<file path="src/rtl/clk_switch_seq_if.sv">
// Request handshake into the clock-switch sequencer.
// master issues req_vld/req_sel, slave answers with req_rdy.
interface clk_switch_seq_if;
  logic req_vld;
  logic req_sel;
  logic req_rdy;

  modport master (
    output req_vld,
    output req_sel,
    input  req_rdy
  );

  modport slave (
    input  req_vld,
    input  req_sel,
    output req_rdy
  );
endinterface

</file>
<file path="src/rtl/clk_switch_seq.sv">
// Select sequencer for the glitch-free ref/PLL clock switch.
// CLK_SWITCH_SEQ_FALLBACK_EN adds automatic fallback to ref on lock loss.
module clk_switch_seq #(
  parameter int LOCK_STABLE_CYCLES = 16,
  parameter int LOCK_TIMEOUT       = 1024,
  parameter int SETTLE_CYCLES      = 8
) (
  input  logic              clk,
  input  logic              rst,
  clk_switch_seq_if.slave   req,
  input  logic              pll_lock,
  input  logic              err_clr,
  output logic              clk_sel,
  output logic              busy,
  output logic              done,
  output logic              err_timeout,
  output logic              lock_lost
);

  localparam int SW = $clog2(LOCK_STABLE_CYCLES + 1);
  localparam int TW = $clog2(LOCK_TIMEOUT + 1);
  localparam int EW = $clog2(SETTLE_CYCLES + 1);

  localparam logic [SW-1:0] STABLE_MAX = SW'(LOCK_STABLE_CYCLES);
  localparam logic [TW-1:0] TMO_MAX    = TW'(LOCK_TIMEOUT);
  localparam logic [EW-1:0] SETTLE_END = EW'(SETTLE_CYCLES - 1);

  typedef enum logic [2:0] {
    IDLE,
    WAIT_LOCK,
    SWITCH,
    SETTLE,
    DONE
  } state_t;

  state_t        state, state_nx;
  logic          lock_meta, lock_sync;
  logic          target, target_nx;
  logic          fb_mode, fb_mode_nx;
  logic          clk_sel_nx;
  logic [SW-1:0] stable_cnt, stable_nx;
  logic [TW-1:0] tmo_cnt, tmo_nx;
  logic [EW-1:0] settle_cnt, settle_nx;
  logic          set_tmo;
  logic          fallback_trig;
  logic          accept;

  assign req.req_rdy = (state == IDLE) & ~fallback_trig;
  assign accept      = req.req_vld & req.req_rdy;
  assign busy        = (state != IDLE);
  assign done        = (state == DONE);

  always_ff @(posedge clk) begin
    if (rst) begin
      lock_meta <= 1'b0;
      lock_sync <= 1'b0;
    end else begin
      lock_meta <= pll_lock;
      lock_sync <= lock_meta;
    end
  end

  always_comb begin
    state_nx   = state;
    target_nx  = target;
    fb_mode_nx = fb_mode;
    clk_sel_nx = clk_sel;
    stable_nx  = stable_cnt;
    tmo_nx     = tmo_cnt;
    settle_nx  = settle_cnt;
    set_tmo    = 1'b0;
    unique case (state)
      IDLE: begin
        if (fallback_trig) begin
          target_nx  = 1'b0;
          fb_mode_nx = 1'b1;
          state_nx   = SWITCH;
        end else if (accept) begin
          target_nx  = req.req_sel;
          fb_mode_nx = 1'b0;
          if (req.req_sel == clk_sel) begin
            state_nx = DONE;
          end else if (!req.req_sel) begin
            state_nx = SWITCH;
          end else begin
            stable_nx = '0;
            tmo_nx    = '0;
            state_nx  = WAIT_LOCK;
          end
        end
      end
      WAIT_LOCK: begin
        // lock win is checked first so it beats a same-cycle timeout
        if (stable_cnt == STABLE_MAX) begin
          state_nx = SWITCH;
        end else if (tmo_cnt == TMO_MAX) begin
          set_tmo  = 1'b1;
          state_nx = DONE;
        end else begin
          stable_nx = lock_sync ? stable_cnt + SW'(1) : '0;
          tmo_nx    = tmo_cnt + TW'(1);
        end
      end
      SWITCH: begin
        clk_sel_nx = target;
        settle_nx  = '0;
        state_nx   = SETTLE;
      end
      SETTLE: begin
        if (settle_cnt == SETTLE_END) begin
          state_nx = fb_mode ? IDLE : DONE;
        end else begin
          settle_nx = settle_cnt + EW'(1);
        end
      end
      DONE: begin
        state_nx = IDLE;
      end
      default: begin
        state_nx = IDLE;
      end
    endcase
  end

  always_ff @(posedge clk) begin
    if (rst) begin
      state      <= IDLE;
      target     <= 1'b0;
      fb_mode    <= 1'b0;
      clk_sel    <= 1'b0;
      stable_cnt <= '0;
      tmo_cnt    <= '0;
      settle_cnt <= '0;
    end else begin
      state      <= state_nx;
      target     <= target_nx;
      fb_mode    <= fb_mode_nx;
      clk_sel    <= clk_sel_nx;
      stable_cnt <= stable_nx;
      tmo_cnt    <= tmo_nx;
      settle_cnt <= settle_nx;
    end
  end

  always_ff @(posedge clk) begin
    if (rst) begin
      err_timeout <= 1'b0;
    end else if (set_tmo) begin
      err_timeout <= 1'b1;
    end else if (err_clr) begin
      err_timeout <= 1'b0;
    end
  end

`ifdef CLK_SWITCH_SEQ_FALLBACK_EN
  logic lost_q;

  assign fallback_trig = (state == IDLE) & clk_sel & ~lock_sync;
  assign lock_lost     = lost_q;

  always_ff @(posedge clk) begin
    if (rst) begin
      lost_q <= 1'b0;
    end else if (fallback_trig) begin
      lost_q <= 1'b1;
    end else if (err_clr) begin
      lost_q <= 1'b0;
    end
  end
`else
  assign fallback_trig = 1'b0;
  assign lock_lost     = 1'b0;
`endif

endmodule

</file>
<file path="src/flat_wrapper.sv">
// flat-port wrapper written by rule: the top's interface ports become plain ports
module clk_switch_seq_flat 
#(
  parameter int LOCK_STABLE_CYCLES = 16,
  parameter int LOCK_TIMEOUT       = 1024,
  parameter int SETTLE_CYCLES      = 8
)
  (clk, rst, pll_lock, err_clr, clk_sel, busy, done, err_timeout, lock_lost, req_req_vld, req_req_sel, req_req_rdy);
  clk_switch_seq_if req_i ();
  input  logic clk;
  input  logic rst;
  input  logic pll_lock;
  input  logic err_clr;
  output logic clk_sel;
  output logic busy;
  output logic done;
  output logic err_timeout;
  output logic lock_lost;
  input wire logic [$bits(req_i.req_vld)-1:0] req_req_vld;
  input wire logic [$bits(req_i.req_sel)-1:0] req_req_sel;
  output wire logic [$bits(req_i.req_rdy)-1:0] req_req_rdy;
  assign req_i.req_vld = req_req_vld;
  assign req_i.req_sel = req_req_sel;
  assign req_req_rdy = req_i.req_rdy;
  clk_switch_seq #(.LOCK_STABLE_CYCLES(LOCK_STABLE_CYCLES), .LOCK_TIMEOUT(LOCK_TIMEOUT), .SETTLE_CYCLES(SETTLE_CYCLES)) u_core (.clk(clk), .rst(rst), .req(req_i), .pll_lock(pll_lock), .err_clr(err_clr), .clk_sel(clk_sel), .busy(busy), .done(done), .err_timeout(err_timeout), .lock_lost(lock_lost));
endmodule
</file>
<file path="config.mk">
export PLATFORM = ihp-sg13g2
export DESIGN_NAME = clk_switch_seq_flat
export DESIGN_NICKNAME = d
export VERILOG_FILES = /design/src/rtl/clk_switch_seq_if.sv /design/src/rtl/clk_switch_seq.sv /design/src/flat_wrapper.sv
export SDC_FILE = /design/constraint.sdc
export NUM_CORES = 1
export LEC_CHECK = 0
export BUFFER_PORTS_ARGS = -buffer_cell sg13g2_buf_2
export CAP_MARGIN = 20
export CELL_PAD_IN_SITES_DETAIL_PLACEMENT = 1
export CELL_PAD_IN_SITES_GLOBAL_PLACEMENT = 1
export CORE_MARGIN = 24
export CORE_UTILIZATION = 50
export CTS_BUF_LIST = sg13g2_buf_8 sg13g2_buf_16
export DETAILED_ROUTE_END_ITERATION = 8
export PLACE_DENSITY_LB_ADDON = 0.1
export SLEW_MARGIN = 20
export SYNTH_ARGS = -nofsm -noshare
export SYNTH_HDL_FRONTEND = slang
export SYNTH_SLANG_ARGS = --single-unit
export TNS_END_PERCENT = 100
</file>
<file path="constraint.sdc">
create_clock -name clk -period 1.7 [get_ports clk]
set_input_delay 0.17 -clock clk [delete_from_list [all_inputs] [get_ports clk]]
set_output_delay 0.17 -clock clk [all_outputs]
set_load 0.01 [all_outputs]
</file>
; Yosys cells after proc, flatten, opt, wreduce, memory -nomap -nowiden
; Cells that the tools add are included.
[totals]
reg_bits = 28
inputBits = 6
output_inout_bits = 6
word_cells = 65
[classes]
n_addsub = 3
eq_ne = 16
muxes = 27
bitwise_logic = 1
n_reduce_logical = 9
[op_table]
columns = cell, n
row1 = $mux W11, 5
row2 = $mux W5, 6
row3 = $pmux W11 S2, 1
row4 = $mux W3, 5
row5 = $pmux W3 S4, 1
row6 = $add A11 B1 Y11 const B, 1
row7 = $eq A11 B11 Y1 const B, 1
row8 = $ne A2 B2 Y1 const B, 5
row9 = $pmux W5 S2, 1
row10 = $pmux W4 S2, 1
row11 = $eq A3 B2 Y1 const B, 2
row12 = $reduce_and A6 Y1, 1
row13 = $reduce_bool A2 Y1, 3
row14 = $add A5 B1 Y5 const B, 1
row15 = $eq A5 B5 Y1 const B, 1
row16 = $mux W1, 5
row17 = $add A4 B1 Y4 const B, 1
row18 = $eq A4 B3 Y1 const B, 1
row19 = $mux W4, 1
row20 = $ne A2 B1 Y1 const B, 2
row21 = $reduce_and A2 Y1, 2
row22 = $eq A3 B1 Y1 const B, 1
row23 = $eq A3 B3 Y1 const B, 1
row24 = $logic_not A3 Y1, 1
row25 = 6 further kinds, 6

; Logic depth before layout (Yosys ltp)
; Gate-level depths: netlist (run 1).
[logic_depth]
depth_word = 5
depth_mapped = 6
depth_no_buf = 5

; Worst setup path before layout (run 1)
; No wires, ideal clock.
[synth_timing]
path_type = flip-flop to flip-flop
start = register u_core.state[2]
end = register u_core.stable_cnt[0]
setup_time_ns = 0.126
arrival_ns = 0.958
required_ns = 1.574
slack_ns = 0.616
stages_incl_launch_ff = 7
path_buffers = 1
synth_period_minus_slack_ns = 1.084
cell_sequence = dfrbpq_1 -> nor3_2 -> and3_1 -> a21oi_2 -> buf_4 -> o21ai_1 -> o21ai_1
[synth_between]
elab_chain_cells = 4
elab_cells_between_ends = 11
cone_classes = eq/ne (6) / mux (1) / bitwise (1) / reduce/logical (3)
[synth_rtl]
columns = item, line
row1 = start: declaration, clk_switch_seq.sv:36  ; state_t state, state_nx;
row2 = start signal: assignment, clk_switch_seq.sv:135  ; state <= state_nx;
row3 = $logic_not A3 Y1 *, clk_switch_seq.sv:48  ; assign req.req_rdy = (state == IDLE) & ~fallback_trig;
row4 = via req_req_rdy, flat_wrapper.sv:21  ; output wire logic [$bits(req_i.req_rdy)-1:0] req_req_rdy;
row5 = $and A1 B1 Y1, clk_switch_seq.sv:49  ; assign accept = req.req_vld & req.req_rdy;
row6 = $ne A2 B1 Y1 (no line), n/a
row7 = $reduce_and A6 Y1 (no line), n/a
row8 = end signal: assignment, clk_switch_seq.sv:139  ; stable_cnt <= stable_nx;
row9 = end: declaration, clk_switch_seq.sv:41  ; logic [SW-1:0] stable_cnt, stable_nx;
; Mark *: on every way through the listed nets, which the timed path passes. The rest lies on a longest branch.
; A chain may end at the register's enable or synchronous reset.

; Final worst setup path (run 1)
[layout_timing]
start = register u_core.state[1]
end = register u_core.stable_cnt[1]
[layout_between]
elab_chain_cells = 4
elab_cells_between_ends = 11
cone_classes = eq/ne (6) / mux (1) / bitwise (1) / reduce/logical (3)
[layout_rtl]
columns = item, line
row1 = $logic_not A3 Y1, "clk_switch_seq.sv:48, clk_switch_seq.sv:72"
row2 = $and A1 B1 Y1, clk_switch_seq.sv:49
row3 = $ne A2 B1 Y1 (no line), n/a
row4 = $reduce_and A6 Y1 (no line), n/a
; Several ways; a longest one is shown, not always the timed one.

==> flow_metrics.py, run 1 <==
metrics = {
    "run_status": {
        "status": "completed",
    },
    "sta": {
        "finalHoldViolations": 0,
        "period_share": 0.7948,
        "drv_slew": 0,
        "hold_ws_ns": 0.1799,
        "period_minus_slack_ns": 1.351,
        "fmax_mhz": 740.1,
        "worst_slack_ns": 0.3489,
        "relSlewSlack": 0.8522,
        "skew_ns": 0.003415,
        "tightestPinTransition_ns": 0.3705,
        "fin_tns_setup_ns": 0,
        "setup-violations-final": 0,
        "rsz0062_at_grt": "no",
        "drv_fanout": 0,
    },
    "power": {
        "power.density_nw_per_um2": 457.6,
        "leakage_nw": 122.6,
        "vdd_drop_max_v": 0.002673,
    },
    "worst_hold_path": {
        "hold_class": "primary input to flop",
        "holdPathStages": 2,
    },
    "placement": {
        "dpl_worst_slack_ns": 0.3928,
        "place_hpwl_mm": 4.156,
        "dpl.cell_count": 216,
        "gp_congestion": 0.5042,
        "portBuffers": 10,
    },
    "detailed_routing": {
        "num_vias": 1398,
        "via_per_inst": 6.326,
        "wirelength_mm": 5.310,
        "route.detailed.drc": 0,
        "post_drt_wl_per_cell_um": 24.03,
        "firstDrtPassIters": 4,
        "ant_nets": 0,
        "drt_iter0_markers": 109,
    },
    "critical_path": {
        "cp_max_fo": 8,
        "end_kind": "flop",
        "crit_required_ns": 1.70,
        "crit_type": "flop to flop",
        "rr_worst_depth": 5,
        "start_kind": "flop",
        "crit_arrival_ns": 1.35,
    },
    "global_route": {
        "grt_antenna_before_repair": 0,
        "grt_usage": 0.05138,
        "overflow": 0,
        "grt_max_degree": 9,
        "grt_first_pass_wirelength_mm": 8.971,
        "grt_pass1_vias": 1440,
    },
    "floorplan": {
        "dieHeight_um": 123.2,
        "rows": 19,
        "core-area_um2": 5378,
        "dieArea_um2": 15180,
        "start_util": 0.5256,
        "dieWidth_um": 123.2,
        "io_pins": 12,
        "taps": 0,
    },
    "synth": {
        "avgSynthCellArea_um2": 15.79,
        "synth_cells": 179,
        "ys_seq_area_frac": 0.4853,
        "netlist_area_um2": 2827,
        "ys_warn_count": 1,
        "synth_cell_type_count": 31,
        "ys_ff_latch": 28,
    },
    "clock_tree": {
        "cts_tree": "done",
        "cts_root_buffer": "buf_8",
        "post_cts_resized": 0,
        "clkTransAtPathRegs_ns": 0.03,
        "cts_setup_buffers": 0,
        "cts_buffer_depth": 2,
        "cts_buffers": 5,
        "cts_max_level": 2,
        "cts_sinks": 28,
        "clock_latency_ns": 0.14,
        "hold_buffers": 0,
    },
    "layout": {
        "finish.utilization": 0.5992,
        "nFillCells": 385,
        "syn2layout_area_growth_pct": 13.99,
        "layout.cells.most_common_list": "28 x dfrbpq_1, 28 x tiehi, 21 x o21ai_1",
        "fin_nets": 229,
        "diodes": 0,
        "drive_gt1_frac": 0.09050,
        "fin_cells": 221,
    },
    "run": {
        "max_cap_violations": 0,
    },
}
==> through the flow <==
| step | instance area (um^2) | power, mW |
|---|---|---|
| 2_1_floorplan | 3023 | 1.062 |
| 4_1_cts | 3222 | 1.485 |
| 5_1_grt | 3222 | 1.536 |
| 3_5_place_dp | 3104 | 1.113 |
| 6_report | 3222 | 1.475 |
| 3_3_place_gp | 3104 | 1.104 |
==> sequential cells by signal, summed over array words and instances, names as in the netlist <==
signal / flops
u_core.lock_meta: 1
u_core.lock_sync: 1
u_core.err_timeout: 1
u_core.stable_cnt: 5
u_core.settle_cnt: 4
u_core.tmo_cnt: 11
u_core.target: 1
u_core.state: 3
u_core.clk_sel: 1
==> logic make-up (layout without fill, tap and decap cells) <==
kind of cell,Yosys count,count (layout),share of synthesized area
simple gates,80,80,0.2844
compound gates,47,47,0.1642
flops,28,28,0.4853
buf+inv,19,34,0.04301
other cells,2,29,0.005135
mux,2,2,0.01284
xor+xnor,1,1,0.005135
==> report_power, final <==
part,internal (mW),switching (mW)
clock network,0.217,0.149
registers,0.918,0.0206
logic,0.0587,0.110
==> cell type report <==
cell class	count	area, um^2	share of cell area
sequential	28	1372	0.4257
multi-input combinational	130	1319	0.4093
tie	29	210.5	0.06532
timing repair buffer	15	127.0	0.03941
clock buffer	5	117.9	0.03660
inverter	14	76.20	0.02365
==> cells in the mapped netlist (all sizes together) <==
| cell | n | area [um^2] |
|---|---|---|
| nor4 | 4 | 65.32 |
| buf | 5 | 45.36 |
| nand3b | 1 | 12.70 |
| nand3 | 11 | 99.79 |
| mux2 | 2 | 36.29 |
| xor2 | 1 | 14.52 |
| nand4 | 5 | 54.43 |
| a21oi | 16 | 150.6 |
| dfrbpq | 28 | 1372 |
| nand2b | 4 | 36.29 |
| tiehi | 1 | 7.258 |
| nand2 | 8 | 61.69 |
| o21ai | 21 | 190.5 |
| and3 | 3 | 38.10 |
| or3 | 6 | 76.20 |
| a22oi | 6 | 65.09 |
| nor3 | 7 | 70.76 |
| or4 | 4 | 58.06 |
| and4 | 2 | 29.03 |
| inv | 14 | 76.20 |
| nor2b | 6 | 54.43 |
| and2 | 5 | 45.36 |
| nor2 | 14 | 101.6 |
| a221oi | 4 | 58.06 |
| tielo | 1 | 7.258 |
==> worst max-delay path, stage by stage (launching register included) <==
cell and delay, ns:
dfrbpq_1 0.24, nor2_1 0.16, nand4_1 0.23, a221oi_1 0.31, a22oi_1 0.18, o21ai_1 0.08
==> worst paths after layout <==
kind	slack [ns]	from	end
hold reg to reg	0.26	u_core.lock_meta	u_core.lock_sync
setup reg to reg	0.35	u_core.state[1]	u_core.stable_cnt[1]
hold / removal	0.18	pll_lock	u_core.lock_meta
setup / recovery	0.35	u_core.state[1]	u_core.stable_cnt[1]
==> layer usage <==
metal / global-route usage / vias to the layer above / wire (um)
Metal1: - / 727 / -
Metal2: 0.1435 / 632 / 3049
Metal3: 0.07094 / 39 / 2104
Metal4: 0 / 0 / 156
Metal5: 0 / - / 0
No activity file was read; power rests on OpenSTA's default activity.
==> run 2, diff against run 1 <==
--- a/config.mk
+++ b/config.mk
@@ -5,12 +5,13 @@
 export SDC_FILE = /design/constraint.sdc
 export NUM_CORES = 1
 export LEC_CHECK = 0
+export ABC_AREA = 1
 export BUFFER_PORTS_ARGS = -buffer_cell sg13g2_buf_2
 export CAP_MARGIN = 20
 export CELL_PAD_IN_SITES_DETAIL_PLACEMENT = 1
 export CELL_PAD_IN_SITES_GLOBAL_PLACEMENT = 1
 export CORE_MARGIN = 24
-export CORE_UTILIZATION = 50
+export CORE_UTILIZATION = 42
 export CTS_BUF_LIST = sg13g2_buf_8 sg13g2_buf_16
 export DETAILED_ROUTE_END_ITERATION = 8
 export PLACE_DENSITY_LB_ADDON = 0.1
==> constraint.sdc (replaced) <==
create_clock -name clk -period 1.21 [get_ports clk]
set_input_delay 0.121 -clock clk [delete_from_list [all_inputs] [get_ports clk]]
set_output_delay 0.121 -clock clk [all_outputs]
set_load 0.01 [all_outputs]
==> flow_metrics.py, run 2 <==
metrics = {
    "critical_path": {
        "cp_max_fo": 6,
        "path_delay_family": "simple AND/OR/NAND/NOR gates",
        "slowest_stage": "dfrbpq_2",
        "end_kind": "flop",
        "critical-path-max-stage-delay_ns": 0.20,
        "crit_path_frequent_cell": "nand2_2",
        "crit_buf_inv": 3,
        "timing.rr.start": "u_core.state[0]",
        "crit_chain": "nor2_2 > nand2_2 > inv_4 > nand2_2 > nand2_2 > nand2_2 > inv_2 > nand2_2 > o21ai_1 > buf_2 > nor3_2",
        "r2r-end": "u_core.stable_cnt[3]",
        "crit_required_ns": 1.24,
        "crit_arrival_ns": 1.21,
        "rr_worst_depth": 11,
        "regToRegSetupSlack_ns": 0.03,
        "crit_type": "flop to flop",
        "start_kind": "flop",
    },
    "placement": {
        "gp_congestion": 0.4643,
        "place_hpwl_mm": 3.917,
        "portBuffers": 10,
    },
    "sta": {
        "skew_ns": 0.003193,
        "drv_fanout": 0,
        "finalHoldViolations": 0,
        "drv_slew": 0,
        "setup-violations-final": 0,
        "period_share": 0.9763,
        "fin_tns_setup_ns": 0,
        "rsz0062_at_grt": "yes",
        "relSlewSlack": 0.9167,
        "tightestPinTransition_ns": 0.2090,
        "fmax_mhz": 846.5,
        "period_minus_slack_ns": 1.181,
    },
    "layout": {
        "largest_reg_flops": 11,
        "mostFrequentLayoutCell": "tiehi",
        "syn2layout_area_growth_pct": 28.42,
        "top_regs": "u_core.tmo_cnt (11), u_core.stable_cnt (5), u_core.settle_cnt (4)",
        "layout.cells.most_common_list": "28 x tiehi, 25 x buf_1, 23 x inv_1",
        "top_register": "u_core.tmo_cnt",
        "nFillCells": 443,
        "fin_nets": 266,
        "drive_gt1_frac": 0.2713,
        "diodes": 0,
    },
    "detailed_routing": {
        "wirelength_mm": 5.379,
        "drt_iter0_markers": 86,
        "via_per_inst": 5.353,
        "ant_nets": 0,
        "num_vias": 1381,
        "post_drt_wl_per_cell_um": 20.85,
        "route.detailed.drc": 0,
        "firstDrtPassIters": 5,
    },
    "synth": {
        "ys_warn_count": 1,
        "synthMuxAreaShare": 0,
        "yosysTopAreaCellShare": 0.5067,
        "ys.flop_type": "dfrbpq_1",
        "synth_area_leaders": "dfrbpq_1 51%, nor2_1 6.7%, nor3_1 5.7%",
        "yosys-top-cells-count": "28 x dfrbpq_1, 25 x nor2_1, 24 x inv_1",
        "yosysTopAreaCell": "dfrbpq_1",
        "ys_ff_latch": 28,
        "synth_compound_area_frac": 0.09920,
        "synth_most_common_cell": "dfrbpq_1",
        "avgSynthCellArea_um2": 14.48,
        "netlist_area_um2": 2707,
        "synth_cell_type_count": 27,
        "synthXorXnorAreaFrac": 0.01072,
        "synthSimpleGateAreaFrac": 0.3097,
        "ys_seq_area_frac": 0.5067,
        "synth_cells": 187,
        "synth_comb_area_leader": "simple AND/OR/NAND/NOR gates",
    },
    "power": {
        "vdd_drop_max_v": 0.009873,
        "power.density_nw_per_um2": 878.4,
        "leakage_nw": 148.3,
        "power_mw": 3.054,
    },
    "global_route": {
        "grt_first_pass_wirelength_mm": 8.265,
        "overflow": 0,
        "grt_antenna_before_repair": 0,
        "grt_pass1_vias": 1429,
        "grt_max_degree": 9,
        "grt_usage": 0.04518,
    },
    "floorplan": {
        "dieHeight_um": 128.3,
        "start_util": 0.4467,
        "dieArea_um2": 16460,
        "taps": 0,
        "core-area_um2": 6060,
        "dieWidth_um": 128.3,
        "io_pins": 12,
        "rows": 20,
    },
    "clock_tree": {
        "cts_tree": "done",
        "hold_buffers": 0,
        "clkTransAtPathRegs_ns": 0.03,
        "cts_max_level": 2,
        "cts_buffer_depth": 2,
        "cts_sinks": 28,
        "cts_buffers": 5,
        "clock_latency_ns": 0.15,
        "cts_root_buffer": "buf_8",
    },
    "worst_hold_path": {
        "hold_end": "u_core.lock_meta",
        "holdPathStages": 2,
        "hold_start": "pll_lock",
        "hold_class": "primary input to flop",
    },
    "run_status": {
        "status": "completed",
    },
    "run": {
        "max_cap_violations": 0,
    },
}
## run 2: changes by cell type in the layout (fill, tap and decap cells not counted), sizes merged, moves of 6 or more
| cell | delta |
|---|---|
| nor3 | +13 |
| or3 | -6 |
| nor2 | +14 |
| buf | +26 |
| a22oi | -6 |
| inv | +15 |
| nand3 | -6 |
| o21ai | -7 |
| nand2 | +17 |
## run 2: area by class of cell
type	instances	area (um^2)	share of cell area
multi-input cells	126	1246	0.3586
inverters	29	176.0	0.05063
tie cells	29	210.5	0.06054
flip-flops and latches	28	1384	0.3982
clock buffers	5	117.9	0.03392
repair buffers	41	341.1	0.09812
## run 2: worst reg2reg max path, stage by stage (launching register included)
cell,delay (ns)
dfrbpq_2,0.20
nor2_2,0.07
nand2_2,0.10
inv_4,0.04
nand2_2,0.05
nand2_2,0.04
nand2_2,0.09
inv_2,0.04
nand2_2,0.10
o21ai_1,0.13
buf_2,0.13
nor3_2,0.05
## run 2: what timing repair did
item,4_1_cts,5_1_grt
setup buffers,10,9
cloned,0,0
endpoints found under the setup margin,13,20
pin swaps,4,8
resized for setup,1,33
## run 2: kinds of logic after synthesis
| family | after synthesis |
|---|---|
| buf+inv | 31 |
| flops | 28 |
| xor+xnor | 2 |
| simple gates | 95 |
| compound gates | 29 |
| other cells | 2 |
## run 2: power breakdown
group | switching [mW] | internal [mW]
Clock | 0.213 | 0.305
Combinational | 0.598 | 0.431
Sequential | 0.0752 | 1.43
Total | 0.886 | 2.17
## run 2: metrics by stage
step | util | std cells | instance area (um^2) | setup WS (ns) | hold WS [ns]
after global placement | 0.5072 | 235 | 3074 | 0.01812 | 0.2498
after detailed placement | 0.5072 | 235 | 3074 | -0.07125 | 0.2558
after floorplan | - | 214 | 2903 | 0.1051 | 0.2111
final | 0.5737 | 258 | 3476 | 0.02864 | 0.1259
after CTS | 0.5419 | 250 | 3284 | -0.0003162 | 0.1236
after global routing | 0.5737 | 258 | 3476 | -0.07071 | 0.1186
## run 2: how the worst max path moves through the flow
stage | endpoint | start | slack (ns) | cells after the start
2_1_floorplan | u_core.tmo_cnt[4] | u_core.state[2] | 0.11 | 12
6_report | u_core.stable_cnt[3] | u_core.state[0] | 0.03 | 11
5_1_grt | u_core.stable_cnt[3] | u_core.state[0] | -0.07 | 11
3_3_place_gp | u_core.tmo_cnt[6] | u_core.state[2] | 0.02 | 11
3_5_place_dp | u_core.tmo_cnt[6] | u_core.state[2] | -0.07 | 11
4_1_cts | u_core.settle_cnt[1] | u_core.state[1] | -0.0003 | 8
## run 2: routing by layer
layer   up-vias  wire length, um  global-route usage
Metal1      745                -                   -
Metal2      602             3079              0.1238
Metal5        -               15                   0
Metal3       32             2089             0.06411
Metal4        2              194                   0
==> run 3, diff against run 2 <==
--- a/config.mk
+++ b/config.mk
@@ -6,7 +6,7 @@
 export NUM_CORES = 1
 export LEC_CHECK = 0
 export ABC_AREA = 1
-export BUFFER_PORTS_ARGS = -buffer_cell sg13g2_buf_2
+export BUFFER_PORTS_ARGS = -buffer_cell sg13g2_buf_4
 export CAP_MARGIN = 20
 export CELL_PAD_IN_SITES_DETAIL_PLACEMENT = 1
 export CELL_PAD_IN_SITES_GLOBAL_PLACEMENT = 1
==> flow_metrics.py, run 3 (synthesized netlist as in run 2, its figures left out) <==
metrics = {
    "critical_path": {
        "crit_arrival_ns": 1.24,
        "crit_type": "flop to flop",
        "crit_required_ns": 1.23,
        "start_kind": "flop",
        "cp_max_fo": 4,
        "end_kind": "flop",
    },
    "layout": {
        "mostFrequentLayoutCell": "tiehi",
        "largest_reg_flops": 11,
        "fin_nets": 264,
        "syn2layout_area_growth_pct": 28.42,
        "drive_gt1_frac": 0.2266,
        "top_regs": "u_core.tmo_cnt (11), u_core.stable_cnt (5), u_core.settle_cnt (4)",
        "finish.utilization": 0.5737,
        "top_register": "u_core.tmo_cnt",
        "fin_cells": 256,
        "layout.cells.most_common_list": "28 x tiehi, 27 x buf_1, 25 x dfrbpq_1",
        "nFillCells": 440,
        "diodes": 0,
        "final_cell_area_um2": 3476,
    },
    "power": {
        "leakage_nw": 148.2,
        "vdd_drop_max_v": 0.008877,
        "power.density_nw_per_um2": 884.0,
        "switching_share": 0.2924,
        "power.net_switching_mw": 0.8986,
        "combPwrFrac": 0.345,
        "power_frac_seq": 0.488,
        "p_int_mw": 2.175,
        "p_clk_frac": 0.167,
    },
    "floorplan": {
        "rows": 20,
        "core-area_um2": 6060,
        "start_util": 0.4467,
        "dieArea_um2": 16460,
        "io_pins": 12,
        "dieWidth_um": 128.3,
        "dieHeight_um": 128.3,
        "taps": 0,
    },
    "clock_tree": {
        "cts_tree": "done",
        "clock_latency_ns": 0.14,
        "cts_max_level": 2,
        "cts_root_buffer": "buf_8",
        "hold_buffers": 0,
        "cts_buffer_depth": 2,
        "cts_sinks": 28,
        "clkTransAtPathRegs_ns": 0.03,
        "cts_buffers": 5,
    },
    "run_status": {
        "violations": "negative setup slack",
        "status": "finished with violations",
    },
    "sta": {
        "skew_ns": 0.002014,
        "finalHoldViolations": 0,
        "period_share": 1.007,
        "period_minus_slack_ns": 1.218,
        "fin_tns_setup_ns": -0.008411,
        "worst_slack_ns": -0.008411,
        "tightestPinTransition_ns": 0.1979,
        "fmax_mhz": 820.7,
        "drv_fanout": 0,
        "rsz0062_at_grt": "yes",
        "drv_slew": 0,
        "relSlewSlack": 0.9211,
        "setup-violations-final": 1,
    },
    "detailed_routing": {
        "route.detailed.drc": 0,
        "drt_iter0_markers": 54,
        "via_per_inst": 5.504,
        "post_drt_wl_per_cell_um": 21.87,
        "ant_nets": 0,
        "wirelength_mm": 5.598,
        "num_vias": 1409,
        "firstDrtPassIters": 4,
    },
    "placement": {
        "dpl.cell_count": 235,
        "portBuffers": 10,
        "place_hpwl_mm": 4.124,
        "place_area_um2": 3128,
        "gp_congestion": 0.4632,
    },
    "run": {
        "max_cap_violations": 0,
    },
    "global_route": {
        "grt_max_degree": 9,
        "grt_first_pass_wirelength_mm": 8.661,
        "overflow": 0,
        "grt_pass1_vias": 1438,
        "grt_usage": 0.04624,
        "grt_antenna_before_repair": 0,
    },
    "worst_hold_path": {
        "hold_class": "primary input to flop",
    },
}
-- run 3: cell types whose count changed in the layout (fill, tap and decap cells not counted), moves of 4 or more --
cell	before	now
buf_2	15	0
dfrbpq_2	7	3
dfrbpq_1	21	25
buf_4	0	11
-- run 3: per-stage QoR --
| step | hold WS [ns] | total power [mW] | worst slack (ns) |
|---|---|---|---|
| 6_report | 0.1274 | 3.073 | -0.008411 |
| 5_1_grt | 0.1272 | 3.240 | -0.08494 |
| 4_1_cts | 0.1225 | 2.908 | 0.006379 |
| 3_5_place_dp | 0.2576 | 2.301 | -0.07712 |
| 3_3_place_gp | 0.2494 | 2.252 | 0.02457 |
| 2_1_floorplan | 0.2111 | 1.992 | 0.1051 |
-- run 3: per-layer routing --
layer / vias to the layer above / global-route usage / wire, um
Metal5: - / 0 / 0
Metal2: 648 / 0.1252 / 3434
Metal1: 737 / - / -
Metal4: 0 / 0 / 50
Metal3: 24 / 0.06675 / 2114
-- run 3: worst max-delay path, cell delays in order (launching register included) --
cell and delay, ns:
dfrbpq_2 0.20, buf_1 0.09, nor3_2 0.12, nand2_2 0.09, nand2_2 0.04, nand2_2 0.08
buf_4 0.10, nor3_2 0.11, nand3_1 0.13, nand2_1 0.05, nor2b_1 0.09
-- run 3: timing repair --
action | CTS | global route
setup buffers | 4 | 12
pin swaps | 2 | 8
endpoints found under the hold margin | 0 | 0
resized for setup | 2 | 20
endpoints found under the setup margin | 11 | 20
-- run 3: final cells by class --
class,count,area [um^2],area share
sequential,28,1377,0.3961
multi-input combinational,126,1217,0.3502
timing repair buffer,39,379.2,0.1091
tie,29,210.5,0.06054
inverter,29,174.2,0.05010
clock buffer,5,117.9,0.03392
-- run 3: path summary, 6_finish.rpt --
kind	start	cells past startpoint	slack, ns	endpoint
worst max-delay path	u_core.state[2]	10	-0.008	u_core.tmo_cnt[10]
worst min-delay path	pll_lock	2	0.13	u_core.lock_meta
worst max register to register	u_core.state[2]	10	-0.008	u_core.tmo_cnt[10]
worst min register to register	u_core.lock_meta	1	0.26	u_core.lock_sync
-- run 3: power groups by stage --
| stage | registers, mW | clock network, mW | logic (mW) |
|---|---|---|---|
| final | 1.50 | 0.514 | 1.06 |
| after global routing | 1.51 | 0.558 | 1.17 |
| after CTS | 1.48 | 0.523 | 0.900 |
| after detailed placement | 1.50 | 0 | 0.805 |
| after global placement | 1.48 | 0 | 0.767 |
| after floorplan | 1.48 | 0 | 0.514 |
